==> config.mk <==
export PLATFORM = asap7
export DESIGN_NAME = lmg_move_unpacker_flat
export DESIGN_NICKNAME = d
export VERILOG_FILES = /design/src/rtl/lmg_move_unpacker_if.sv /design/src/rtl/lmg_move_unpacker.sv /design/src/flat_wrapper.sv
export SDC_FILE = /design/constraint.sdc
export NUM_CORES = 1
export LEC_CHECK = 0
export BUFFER_PORTS_ARGS = -buffer_cell BUFx2_ASAP7_75t_R
export CORE_MARGIN = 1.2
export CORE_UTILIZATION = 51
export CORNER = TC
export DETAILED_ROUTE_END_ITERATION = 8
export PLACE_DENSITY_LB_ADDON = 0.05
export RECOVER_POWER = 100
export SYNTH_ARGS = -nofsm -noshare
export SYNTH_HDL_FRONTEND = slang
export SYNTH_SLANG_ARGS = --single-unit
==> constraint.sdc <==
# times in ps, capacitances in fF
create_clock -name clk -period 320 [get_ports clk]
set_clock_uncertainty 10 [all_clocks]
set_input_delay 48 -clock clk [delete_from_list [all_inputs] [get_ports clk]]
set_output_delay 48 -clock clk [all_outputs]
set_load 0.5 [all_outputs]
==> src/rtl/lmg_move_unpacker_if.sv <==
// Move-stream bus: LMG FIFO read side plus the one-move-per-transfer consumer handshake.
interface lmg_move_unpacker_if #(
    parameter int unsigned MV_W   = 19,
    parameter int unsigned CNT_W  = 9,
    parameter int unsigned FIFO_W = 160
);
    logic              lmg_done;
    logic [FIFO_W-1:0] fifo_out;
    logic              fifo_empty;
    logic              rden;
    logic [MV_W-1:0]   mv_data;
    logic              mv_valid;
    logic              mv_ready;
    logic [CNT_W-1:0]  mv_count;
    logic              all_done;

    modport master (
        input  lmg_done, fifo_out, fifo_empty, mv_ready,
        output rden, mv_data, mv_valid, mv_count, all_done
    );

    modport slave (
        output lmg_done, fifo_out, fifo_empty, mv_ready,
        input  rden, mv_data, mv_valid, mv_count, all_done
    );
endinterface

==> src/rtl/lmg_move_unpacker.sv <==
// Drains LMG's packed move FIFO and emits each nonzero 19-bit slot as one valid/ready transfer,
// counting accepted moves and flagging completion once LMG is done and the FIFO is empty.
module lmg_move_unpacker #(
    parameter int unsigned MV_W  = 19,
    parameter int unsigned NSLOT = 8,
    parameter int unsigned CNT_W = 9
) (
    input  logic                 clk,
    input  logic                 reset,
    lmg_move_unpacker_if.master  bus
);
    localparam int unsigned FIFO_W = 160;
    localparam int unsigned WORD_W = MV_W * NSLOT;
    localparam int unsigned IDX_W  = $clog2(NSLOT);
    localparam logic [IDX_W-1:0] LAST_IDX = IDX_W'(NSLOT - 1);

    // READ is the rden cycle; LATCH is the cycle the non-show-ahead FIFO presents the word
    typedef enum logic [2:0] {FETCH, READ, LATCH, SCAN, HOLD, DONE} stateT;

    stateT             state;
    logic [IDX_W-1:0]  idx;
    logic [WORD_W-1:0] wordBuf;
    logic              doneSeen;

    logic [MV_W-1:0]   curSlot;
    logic [MV_W-1:0]   headSlot;
    logic [WORD_W-1:0] wordShifted;
    logic              unusedFifoHi;

    // The buffer shifts left as slots resolve, so the current slot is always the top field
    assign curSlot      = wordBuf[WORD_W-1 -: MV_W];
    assign headSlot     = bus.fifo_out[WORD_W-1 -: MV_W];
    assign wordShifted  = {wordBuf[WORD_W-MV_W-1:0], MV_W'(0)};
    assign unusedFifoHi = ^bus.fifo_out[FIFO_W-1:WORD_W];

    always_ff @(posedge clk) begin
        if (reset) begin
            state        <= FETCH;
            idx          <= '0;
            wordBuf      <= '0;
            doneSeen     <= 1'b0;
            bus.rden     <= 1'b0;
            bus.mv_data  <= '0;
            bus.mv_valid <= 1'b0;
            bus.mv_count <= '0;
            bus.all_done <= 1'b0;
        end else begin
            bus.rden <= 1'b0;
            if (bus.lmg_done) begin
                doneSeen <= 1'b1;
            end

            case (state)
                FETCH: begin
                    if (!bus.fifo_empty) begin
                        bus.rden <= 1'b1;
                        state    <= READ;
                    end else if (doneSeen || bus.lmg_done) begin
                        bus.all_done <= 1'b1;
                        state        <= DONE;
                    end
                end

                READ: begin
                    state <= LATCH;
                end

                // Slot 1 is resolved straight from the FIFO output while the word is captured
                LATCH: begin
                    idx <= '0;
                    if (headSlot != '0) begin
                        wordBuf      <= bus.fifo_out[WORD_W-1:0];
                        bus.mv_data  <= headSlot;
                        bus.mv_valid <= 1'b1;
                        state        <= HOLD;
                    end else begin
                        wordBuf <= {bus.fifo_out[WORD_W-MV_W-1:0], MV_W'(0)};
                        idx     <= IDX_W'(1);
                        state   <= SCAN;
                    end
                end

                SCAN: begin
                    if (curSlot != '0) begin
                        bus.mv_data  <= curSlot;
                        bus.mv_valid <= 1'b1;
                        state        <= HOLD;
                    end else begin
                        wordBuf <= wordShifted;
                        if (idx == LAST_IDX) begin
                            state <= FETCH;
                        end else begin
                            idx <= idx + IDX_W'(1);
                        end
                    end
                end

                HOLD: begin
                    if (bus.mv_ready) begin
                        bus.mv_valid <= 1'b0;
                        wordBuf      <= wordShifted;
                        if (bus.mv_count != {CNT_W{1'b1}}) begin
                            bus.mv_count <= bus.mv_count + CNT_W'(1);
                        end
                        if (idx == LAST_IDX) begin
                            state <= FETCH;
                        end else begin
                            idx   <= idx + IDX_W'(1);
                            state <= SCAN;
                        end
                    end
                end

                DONE: begin
                    bus.all_done <= 1'b1;
                    bus.mv_valid <= 1'b0;
                end

                default: begin
                    state <= FETCH;
                end
            endcase
        end
    end
endmodule

==> src/flat_wrapper.sv <==
// flat-port wrapper written by rule: the top's interface ports become plain ports
module lmg_move_unpacker_flat 
#(
    parameter int unsigned MV_W  = 19,
    parameter int unsigned NSLOT = 8,
    parameter int unsigned CNT_W = 9
)
  (clk, reset, bus_lmg_done, bus_fifo_out, bus_fifo_empty, bus_mv_ready, bus_rden, bus_mv_data, bus_mv_valid, bus_mv_count, bus_all_done);
  lmg_move_unpacker_if #(.MV_W(MV_W), .CNT_W(CNT_W), .FIFO_W((160))) bus_i ();
  input  logic clk;
  input  logic reset;
  input wire logic [$bits(bus_i.lmg_done)-1:0] bus_lmg_done;
  input wire logic [$bits(bus_i.fifo_out)-1:0] bus_fifo_out;
  input wire logic [$bits(bus_i.fifo_empty)-1:0] bus_fifo_empty;
  input wire logic [$bits(bus_i.mv_ready)-1:0] bus_mv_ready;
  output wire logic [$bits(bus_i.rden)-1:0] bus_rden;
  output wire logic [$bits(bus_i.mv_data)-1:0] bus_mv_data;
  output wire logic [$bits(bus_i.mv_valid)-1:0] bus_mv_valid;
  output wire logic [$bits(bus_i.mv_count)-1:0] bus_mv_count;
  output wire logic [$bits(bus_i.all_done)-1:0] bus_all_done;
  assign bus_i.lmg_done = bus_lmg_done;
  assign bus_i.fifo_out = bus_fifo_out;
  assign bus_i.fifo_empty = bus_fifo_empty;
  assign bus_i.mv_ready = bus_mv_ready;
  assign bus_rden = bus_i.rden;
  assign bus_mv_data = bus_i.mv_data;
  assign bus_mv_valid = bus_i.mv_valid;
  assign bus_mv_count = bus_i.mv_count;
  assign bus_all_done = bus_i.all_done;
  lmg_move_unpacker #(.MV_W(MV_W), .NSLOT(NSLOT), .CNT_W(CNT_W)) u_core (.clk(clk), .reset(reset), .bus(bus_i));
endmodule
# Word level (Yosys, flattened, before mapping)
# Cells that the tools add are included.
# W data, S select, Z words.
# classes
addsub	2
eq_ne	15
mux	28
n_bitwise	2
n_reduce_logical	15
# ops
cell	n
$mux W152	3
$pmux W152 S3	1
$mux W19	2
$pmux W19 S2	1
$reduce_bool A19 Y1	2
$mux W3	9
$pmux W3 S6	1
$reduce_and A3 Y1	4
$add A9 B1 Y9 const B	1
$eq A3 B3 Y1 const B	3
$ne A9 B9 Y1 const B	1
$pmux W3 S3	1
$reduce_and A4 Y1	2
$mux W1	7
$eq A3 B2 Y1 const B	2
$ne A2 B1 Y1 const B	3
$ne A2 B2 Y1 const B	3
$pmux W1 S4	1
$reduce_bool A2 Y1	2
$reduce_bool A4 Y1	1
$add A3 B1 Y3 const B	1
$eq A3 B1 Y1 const B	1
$logic_not A3 Y1	1
$ne A3 B1 Y1 const B	1
7 further kinds	8
# word_totals
reg_bits	190
in_bits	165
out_inout_bits	31
elab_cells	71

# Depth between registers and ports, before layout
# Gate-level depths: netlist of the first run.
# depth
ltp_word	4
mapped_depth	10
ltp_nobuf	6

# Least setup slack after synthesis of the first run
# No wires, ideal clock.
# synth_timing
kind	register to register
from	register u_core.state[1]
to	register u_core.wordBuf[102]
setup_ps	6.8
t_arrival_ps	301.1
required_ps	303.2
slack_ps	2.1
stages_incl_launch_ff	9
path_buffers	2
synth_period_minus_slack_ps	317.9
cell_sequence	DFFHQNx1 -> INVx1 -> OR3x1 -> AND2x4 -> BUFx6f -> BUFx2 -> NOR2x1 -> OR4x1 -> OA211x2
# synth_between
elab_chain_cells	3
elab_cells_between_ends	8
cone_classes	5 x eq/ne; 1 x mux; 2 x reduce/logical
# synth_rtl
element	line_no	text
start: declaration	lmg_move_unpacker.sv:20	stateT state;
start signal: assignment	lmg_move_unpacker.sv:38	state <= FETCH;
start signal: assignment	lmg_move_unpacker.sv:57	state <= READ;
start signal: assignment	lmg_move_unpacker.sv:60	state <= DONE;
$eq A3 B2 Y1 or $eq A3 B3 Y1 (tied branches)	lmg_move_unpacker.sv:53	case (state)
$ne A2 B2 Y1 (no source line) or $reduce_bool A3 Y1 (tied branches)	-	
$reduce_and A3 Y1 (no source line)	-	
end signal: assignment	lmg_move_unpacker.sv:72	wordBuf <= bus.fifo_out[WORD_W-1:0];
end signal: assignment	lmg_move_unpacker.sv:77	wordBuf <= {bus.fifo_out[WORD_W-MV_W-1:0], MV_W'(0)};
end signal: assignment	lmg_move_unpacker.sv:89	wordBuf <= wordShifted;
end: declaration	lmg_move_unpacker.sv:22	logic [WORD_W-1:0] wordBuf;
# Several ways; a longest one is shown, not always the timed one.
# A chain may end at the register's enable or synchronous reset.

# Worst setup path after layout of the first run
# layout_timing
from	register u_core.state[2]
to	register u_core.wordBuf[33]
# Same word-level chain as after synthesis.

==> results.md, run 1 <==
- Status: finished with violations
- Failing checks: setup timing
- Maximum VDD drop: ~7.5 mV
- Sink Count: between 150 and 200
- CP max stage delay: roughly 64 ps
- Core Area: 310 µm²
- Storage element area: between 50 and 60 µm²
- DR WL/cell: 2.46 µm
- Hold Crit Class: input port to register
- Max Root-Sink Buffers: 2
- Site Rows: 65
- CP most frequent cell: BUFx3
- Top post-synthesis cells by area: DFFHQNx1, AND3x1, OA211x2
- Tcrit/Tclk final: 105%
- M3 wire len: 2070 µm
- Multi-input gate area: around 86 µm²
- CP Class: register to register
- Worst Path Required: 389 ps
- Yosys warning total: 1
- Die outline height: around 20 µm
- Worst EP arrival: 404 ps
- Final Net Count: between 1500 and 2000
- Hold_ws: 6.60 ps
- Worst slew pin tran: ~140 ps
- Synth Cell Area: 160 µm²
- TritonCTS Buffers: 17
- CTS tree: done
- Initial core utilization: between 50 and 60%
- # diodes: 0
- Hold Fails Final Rpt: 0
- Gate Count Post-Synth: 1377
- Seq/Total Area, Yosys: 34.5%
- Pwr dens: 21100 mW/mm²
- Die area: between 400 and 500 µm²
- Final core utilization: 61.2%
- Ys async rst share: 0%
- Post-Syn Area per Cell: approximately 0.12 µm²
- Via density: 7.94
- # fillers: 1837
- Worst-path clk slew: 19 ps
- Static leakage power: ~0.19 µW
- Largest net degree at the start of global routing: 58
- Final worst path period need: 335 ps
- CP Launch Type: register
- Wire length on M4: approximately 440 µm
- Skew-Pair Late Insertion Delay: ~87 ps
- Final Max Slew Viols: 0
- H-tree Lvls: 4
- DP HPWL: about 3000 µm
- Crit. End Element: register
- Tot GR Track Use: about an eighth
- Netlist cell types: 30
- Via Count: 13700
- Max_cap viols: 0
- Residual DRC: 0
- RSZ-0062 raised after global routing: true
- IO Pins: just under 200
- RePlAce Congestion: roughly 0.61
- CP Cell Sequence: BUFx3 > OR3x1 > BUFx3 > NAND2x2 > BUFx12f > AND2x4 > OR4x1 > OA211x2
- Commonest cells post-synth: AND3x1, DFFHQNx1, INVx1
- Initial detailed-routing violation count: approximately 600
- Pre-antenna DRT Iters: 4
- WL M2: roughly 1600 µm
- Register bit count reported by yosys: 190
- Finish-stage setup viols: 117
- Max frequency: 2.98 GHz
- CP max stage cell: DFFHQNx1
- Grt ovf: 0
- Final worst slack: -15.4 ps
- Buffers on Ports: 187
- Largest fanout on the critical path: 57
- Syn nets: approximately 1500
- Final ANT Viol Nets: 0
- Clk root buf: BUFx4
- Top FF cell, synth: DFFHQNx1
- Cell taking the most area after synthesis: DFFHQNx1
- First-pass GRT wire length: 6360 µm
- Die width: 20.1 µm
- Rel. slew slack: 56.7%
- Yosys top cell area share: 34.5%
- DRT Wirelength: 4240 µm
- Synthesis-to-finish area growth: 18.2%
- Share of cells above drive strength 1: 41.1%
- Number of global-route vias before repair: approximately 12000
- Top-count cell post-synth: AND3x1
==> path summary, 6_finish.rpt <==
check	from	to	slack [ps]	depth (start not counted)
worst max-delay path	u_core.state[2]	u_core.wordBuf[33]	-15	8
worst min-delay path	bus_lmg_done	u_core.doneSeen	7	5
worst min register to register	u_core.bus.mv_valid	u_core.bus.mv_valid	48	1
worst max register to register	u_core.state[2]	u_core.wordBuf[33]	-15	8
==> metal layers <==
metal / vias up / global-route usage (%) / share of wire (%)
M1: 5253 / - / -
M3: 940 / 23.9 / 49
M7: - / 0 / 0
M5: 0 / 3.31 / 3.4
M6: 0 / 0 / 0
M4: 131 / 2.78 / 10
M2: 7374 / 28.6 / 37
==> where the power goes <==
part           internal [µW]  switching, µW  total [µW]
clock                    411            266         677
combinational            998            953        1950
sequential              1230            133        1370
total                   2640           1350        4000
==> flip-flops by register name (all words and copies together) (netlist names) <==
signal / cells
u_core.bus.mv_data: 19
u_core.bus.rden: 1
u_core.doneSeen: 1
u_core.state: 3
u_core.bus.all_done: 1
u_core.bus.mv_count: 9
u_core.bus.mv_valid: 1
u_core.wordBuf: 152
u_core.idx: 3
==> cells by family (layout without fill, tap and decap cells) <==
logic type	after synthesis	after routing	synth area share, %
and+or+nand+nor	600	600	34.1
buffers and inverters	327	545	12.0
AOI/OAI and AO/OA	258	258	19.2
DFF	190	190	34.5
xor gates and xnor gates	2	2	0.200
==> what timing repair did <==
item	in CTS	in global routing
pin swaps	0	27
endpoints found under the hold margin	23	0
hold buffers	24	0
endpoints found under the setup margin	115	134
gates cloned	0	6
setup buffers	3	11
resized for setup	7	26
==> cell usage in the layout (no fill, tap or decap), drive strengths merged <==
cell,netlist,layout
AND2,127,127
AND3,255,255
AND4,8,8
AND5,1,1
AO21,25,25
AO22,1,1
AO32,19,19
AOI21,21,21
AOI211,24,24
BUF,136,351
DFFHQN,190,190
INV,191,194
NAND2,29,29
NOR2,24,24
NOR3,1,1
OA21,5,5
OA211,158,158
OAI21,4,4
OAI22,1,1
OR2,3,3
OR3,32,32
OR4,119,119
OR5,1,1
XNOR2,2,2
==> metrics by stage <==
step / cell area, µm² / setup slack [ps] / total power (µW) / TNS, ps / std cells
3_3_place_gp: 177 / -7.70 / 3150 / -375 / 1649
4_1_cts: 186 / -1.23 / 3840 / -1.23 / 1708
2_1_floorplan: 160 / 2.13 / 2870 / 0 / 1377
6_report: 190 / -15.4 / 4000 / -752 / 1725
5_1_grt: 190 / -19.2 / 4120 / -1658 / 1725
3_5_place_dp: 177 / -8.25 / 3150 / -285 / 1649
==> layout make-up <==
cell class	count	share of cell area [%]
Inverter	191	4.44
Tap cell	130	2.00
Timing Repair Buffer	322	15.4
Clock buffer	29	3.31
Sequential cell	190	29.2
Clock inverter	3	0.115
Multi-Input combinational cell	860	45.5
==> worst max-delay path: cells and delay by family (launching register included) <==
family | cells | cell delay [ps]
compound gates | 1 | 36
buf+inv | 3 | 76
flops | 1 | 64
simple gates | 4 | 114
Power figures use the tool's default switching activity.
==> run 2, diff against run 1 <==
Settings changed: PLACE_DENSITY set to 0.79, PLACE_DENSITY_LB_ADDON 0.05 to unset.
Clock period 320 ps to 410 ps, I/O delays scaled along.
==> results.md, run 2 (synthesis results as in run 1) <==
- Synthesis-to-finish area growth: 10.9%
- Worst-path clk slew: 19 ps (about the same)
- Hold Fails Final Rpt: 0 (unchanged)
- Clk root buf: BUFx4
- Largest fanout on the critical path: 56 (-1.8%)
- Place WS: 34.7 ps (+42.9 ps)
- CTS tree: done
- Critical R2R Launch: u_core.state[1]
- Residual DRC: 0 (unchanged)
- Buffers on Ports: 187 (unchanged)
- WHS Path Cells: 3 (-2)
- Initial detailed-routing violation count: 494 (-18%)
- Setup TNS: 0 ps (+752 ps)
- Gate power share: 45.2% (-3.6 points)
- M3 wire len: 1870 µm (-9.8%)
- Pint: 1800 µW (-32%)
- Final Max Slew Viols: 0 (unchanged)
- Die outline height: 20.1 µm (unchanged)
- Min-Delay Endpoint: u_core.wordBuf[18]
- Clock power frac: 16.9% (about the same)
- Core Area: 310 µm² (unchanged)
- Multi-input gate area: 85.7 µm² (-0.74%)
- Worst R2R End: u_core.wordBuf[38]
- Tot GR Track Use: 11.4% (-0.71 points)
- Skew-Pair Late Insertion Delay: 87 ps (about the same)
- Largest regs: u_core.wordBuf: 152 flops, u_core.bus.mv_data: 19 flops, u_core.bus.mv_count: 9 flops
- Final ANT Viol Nets: 0 (unchanged)
- Storage element area: 55.4 µm² (unchanged)
- Static leakage power: 0.163 µW (-13%)
- # fillers: 1652 (-10%)
- Share of cells above drive strength 1: 37.4% (-3.7 points)
- Worst R2R Setup Slack: 19 ps (+34 ps)
- Grt ovf: 0 (unchanged)
- Sequential share of power: 37.9% (+3.7 points)
- Largest Register: u_core.wordBuf
- WL M2: 1400 µm (-11%)
- Postcts setup bufs: 0 (-3)
- DRT Wirelength: 3910 µm (-7.8%)
- Max_cap viols: 0 (unchanged)
- Worst slew pin tran: 173 ps (+35.0 ps)
- CP Class: register to register
- Maximum VDD drop: 5.41 mV (-28%)
- Rel. slew slack: 45.8% (-11 points)
- CP Launch Type: register
- Max frequency: 2.56 GHz (-14%)
- Site Rows: 65 (unchanged)
- Final Net Count: 1656 (-5.2%)
- Initial core utilization: 51.8% (unchanged)
- Die area: 405 µm² (unchanged)
- Critical Path Start: u_core.state[1]
- Worst Path Required: 479 ps (+90 ps)
- Sw power: 1020 µW (-25%)
- Worst r2r path cells: 7 (-1)
- Hold Crit Class: input port to register
- Status: finished clean
- Die width: 20.1 µm (unchanged)
- RSZ-0062 raised after global routing: false
- Wire length on M4: 498 µm (+14%)
- RePlAce Congestion: 0.569 (-7.2%)
- Crit. End Element: register
- Via Count: 13200 (-3.9%)
- Tcrit/Tclk final: 95.4% (-9.4 points)
- Most common cell after layout, fill and taps aside: AND3x1
- Via density: 8.05 (+1.4%)
- DP HPWL: 2790 µm (-6.3%)
- Largest net degree at the start of global routing: 93 (+60%)
- # diodes: 0 (unchanged)
- Hold Path Origin: bus_fifo_out[18]
- CTS Hold Bufs: 2 (-92%)
- Sink Count: 190 (unchanged)
- Finish-stage setup viols: 0 (-100%)
- Worst EP arrival: 460 ps (+55 ps)
- IO Pins: 196 (unchanged)
- Pwr dens: 15900 mW/mm² (-25%)
- Commonest non-fill, non-tap cells in the layout: AND3x1, BUFx2, DFFHQNx1
- H-tree Lvls: 4 (unchanged)
- Number of global-route vias before repair: 11700 (-3.3%)
- DR WL/cell: 2.39 µm (-2.6%)
- Pre-antenna DRT Iters: 4 (unchanged)
- Switch share: 36.2% (+2.3 points)
- Final worst slack: 19.0 ps (+34.3 ps)
- Final worst path period need: 391 ps (+55.7 ps)
- Post-CTS resize count: 0 (-7)
- Max Root-Sink Buffers: 2 (unchanged)
- Largest register FFs: 152 (unchanged)
- First-pass GRT wire length: 6060 µm (-4.7%)
- TritonCTS Buffers: 17 (unchanged)
## run 2: cell count changes in the layout (fill, tap and decap cells not counted), moves of 5 or more
cell	before	now
BUFx12f	10	0
AND2x2	118	126
BUFx2	219	202
AND2x4	8	1
BUFx3	67	15
BUFx10	21	16
## run 2: worst max path at each step
stage,endpoint,slack [ps],cells after the start
after floorplan,u_core.wordBuf[102],92,8
after global placement,u_core.wordBuf[127],36,8
after detailed placement,u_core.wordBuf[99],35,8
after CTS,u_core.wordBuf[41],35,7
after global routing,u_core.wordBuf[25],14,7
final,u_core.wordBuf[38],19,7
## run 2: worst max-delay path, cell delays in order, from the launching register on
cell      delay (ps)
DFFHQNx1          74
INVx1             29
OR3x1             53
AND2x4            43
BUFx6f            37
AND3x1            36
OR4x1             37
OA211x2           36
## run 2: area by class of cell
| cell class | instances | area share, % |
|---|---|---|
| repair buffers | 231 | 10.2 |
| multi-input cells | 860 | 48.2 |
| flip-flops and latches | 190 | 31.1 |
| well taps | 130 | 2.13 |
| inverters | 191 | 4.73 |
| clock buffers | 20 | 2.45 |
| clock inverters | 12 | 1.23 |
## run 2: routing by layer
metal  share of wire, %  track usage, %
M2                   36            27.0
M7                    0               0
M4                   13            2.99
M5                  3.6            3.03
M6                    0               0
M3                   48            22.3
## run 2: stage by stage
step / instances / utilization [%] / total power, µW / hold slack [ps] / cell area [µm²]
floorplan: 1377 / - / 2240 / 46.3 / 160
detailed placement: 1591 / 55.1 / 2360 / 48.1 / 171
CTS: 1625 / 57.2 / 2820 / 1.05 / 177
global route: 1634 / 57.4 / 2910 / 0.0526 / 178
finish: 1634 / 57.4 / 2820 / 4.50 / 178
global placement: 1591 / 55.1 / 2350 / 48.3 / 171
## run 2: power groups by stage
stage / clock network [µW] / registers [µW] / logic (µW)
finish: 477 / 1070 / 1270
global route: 496 / 1080 / 1330
CTS: 479 / 1070 / 1270
detailed placement: 0 / 1090 / 1260
global placement: 0 / 1090 / 1250
floorplan: 0 / 1080 / 1160
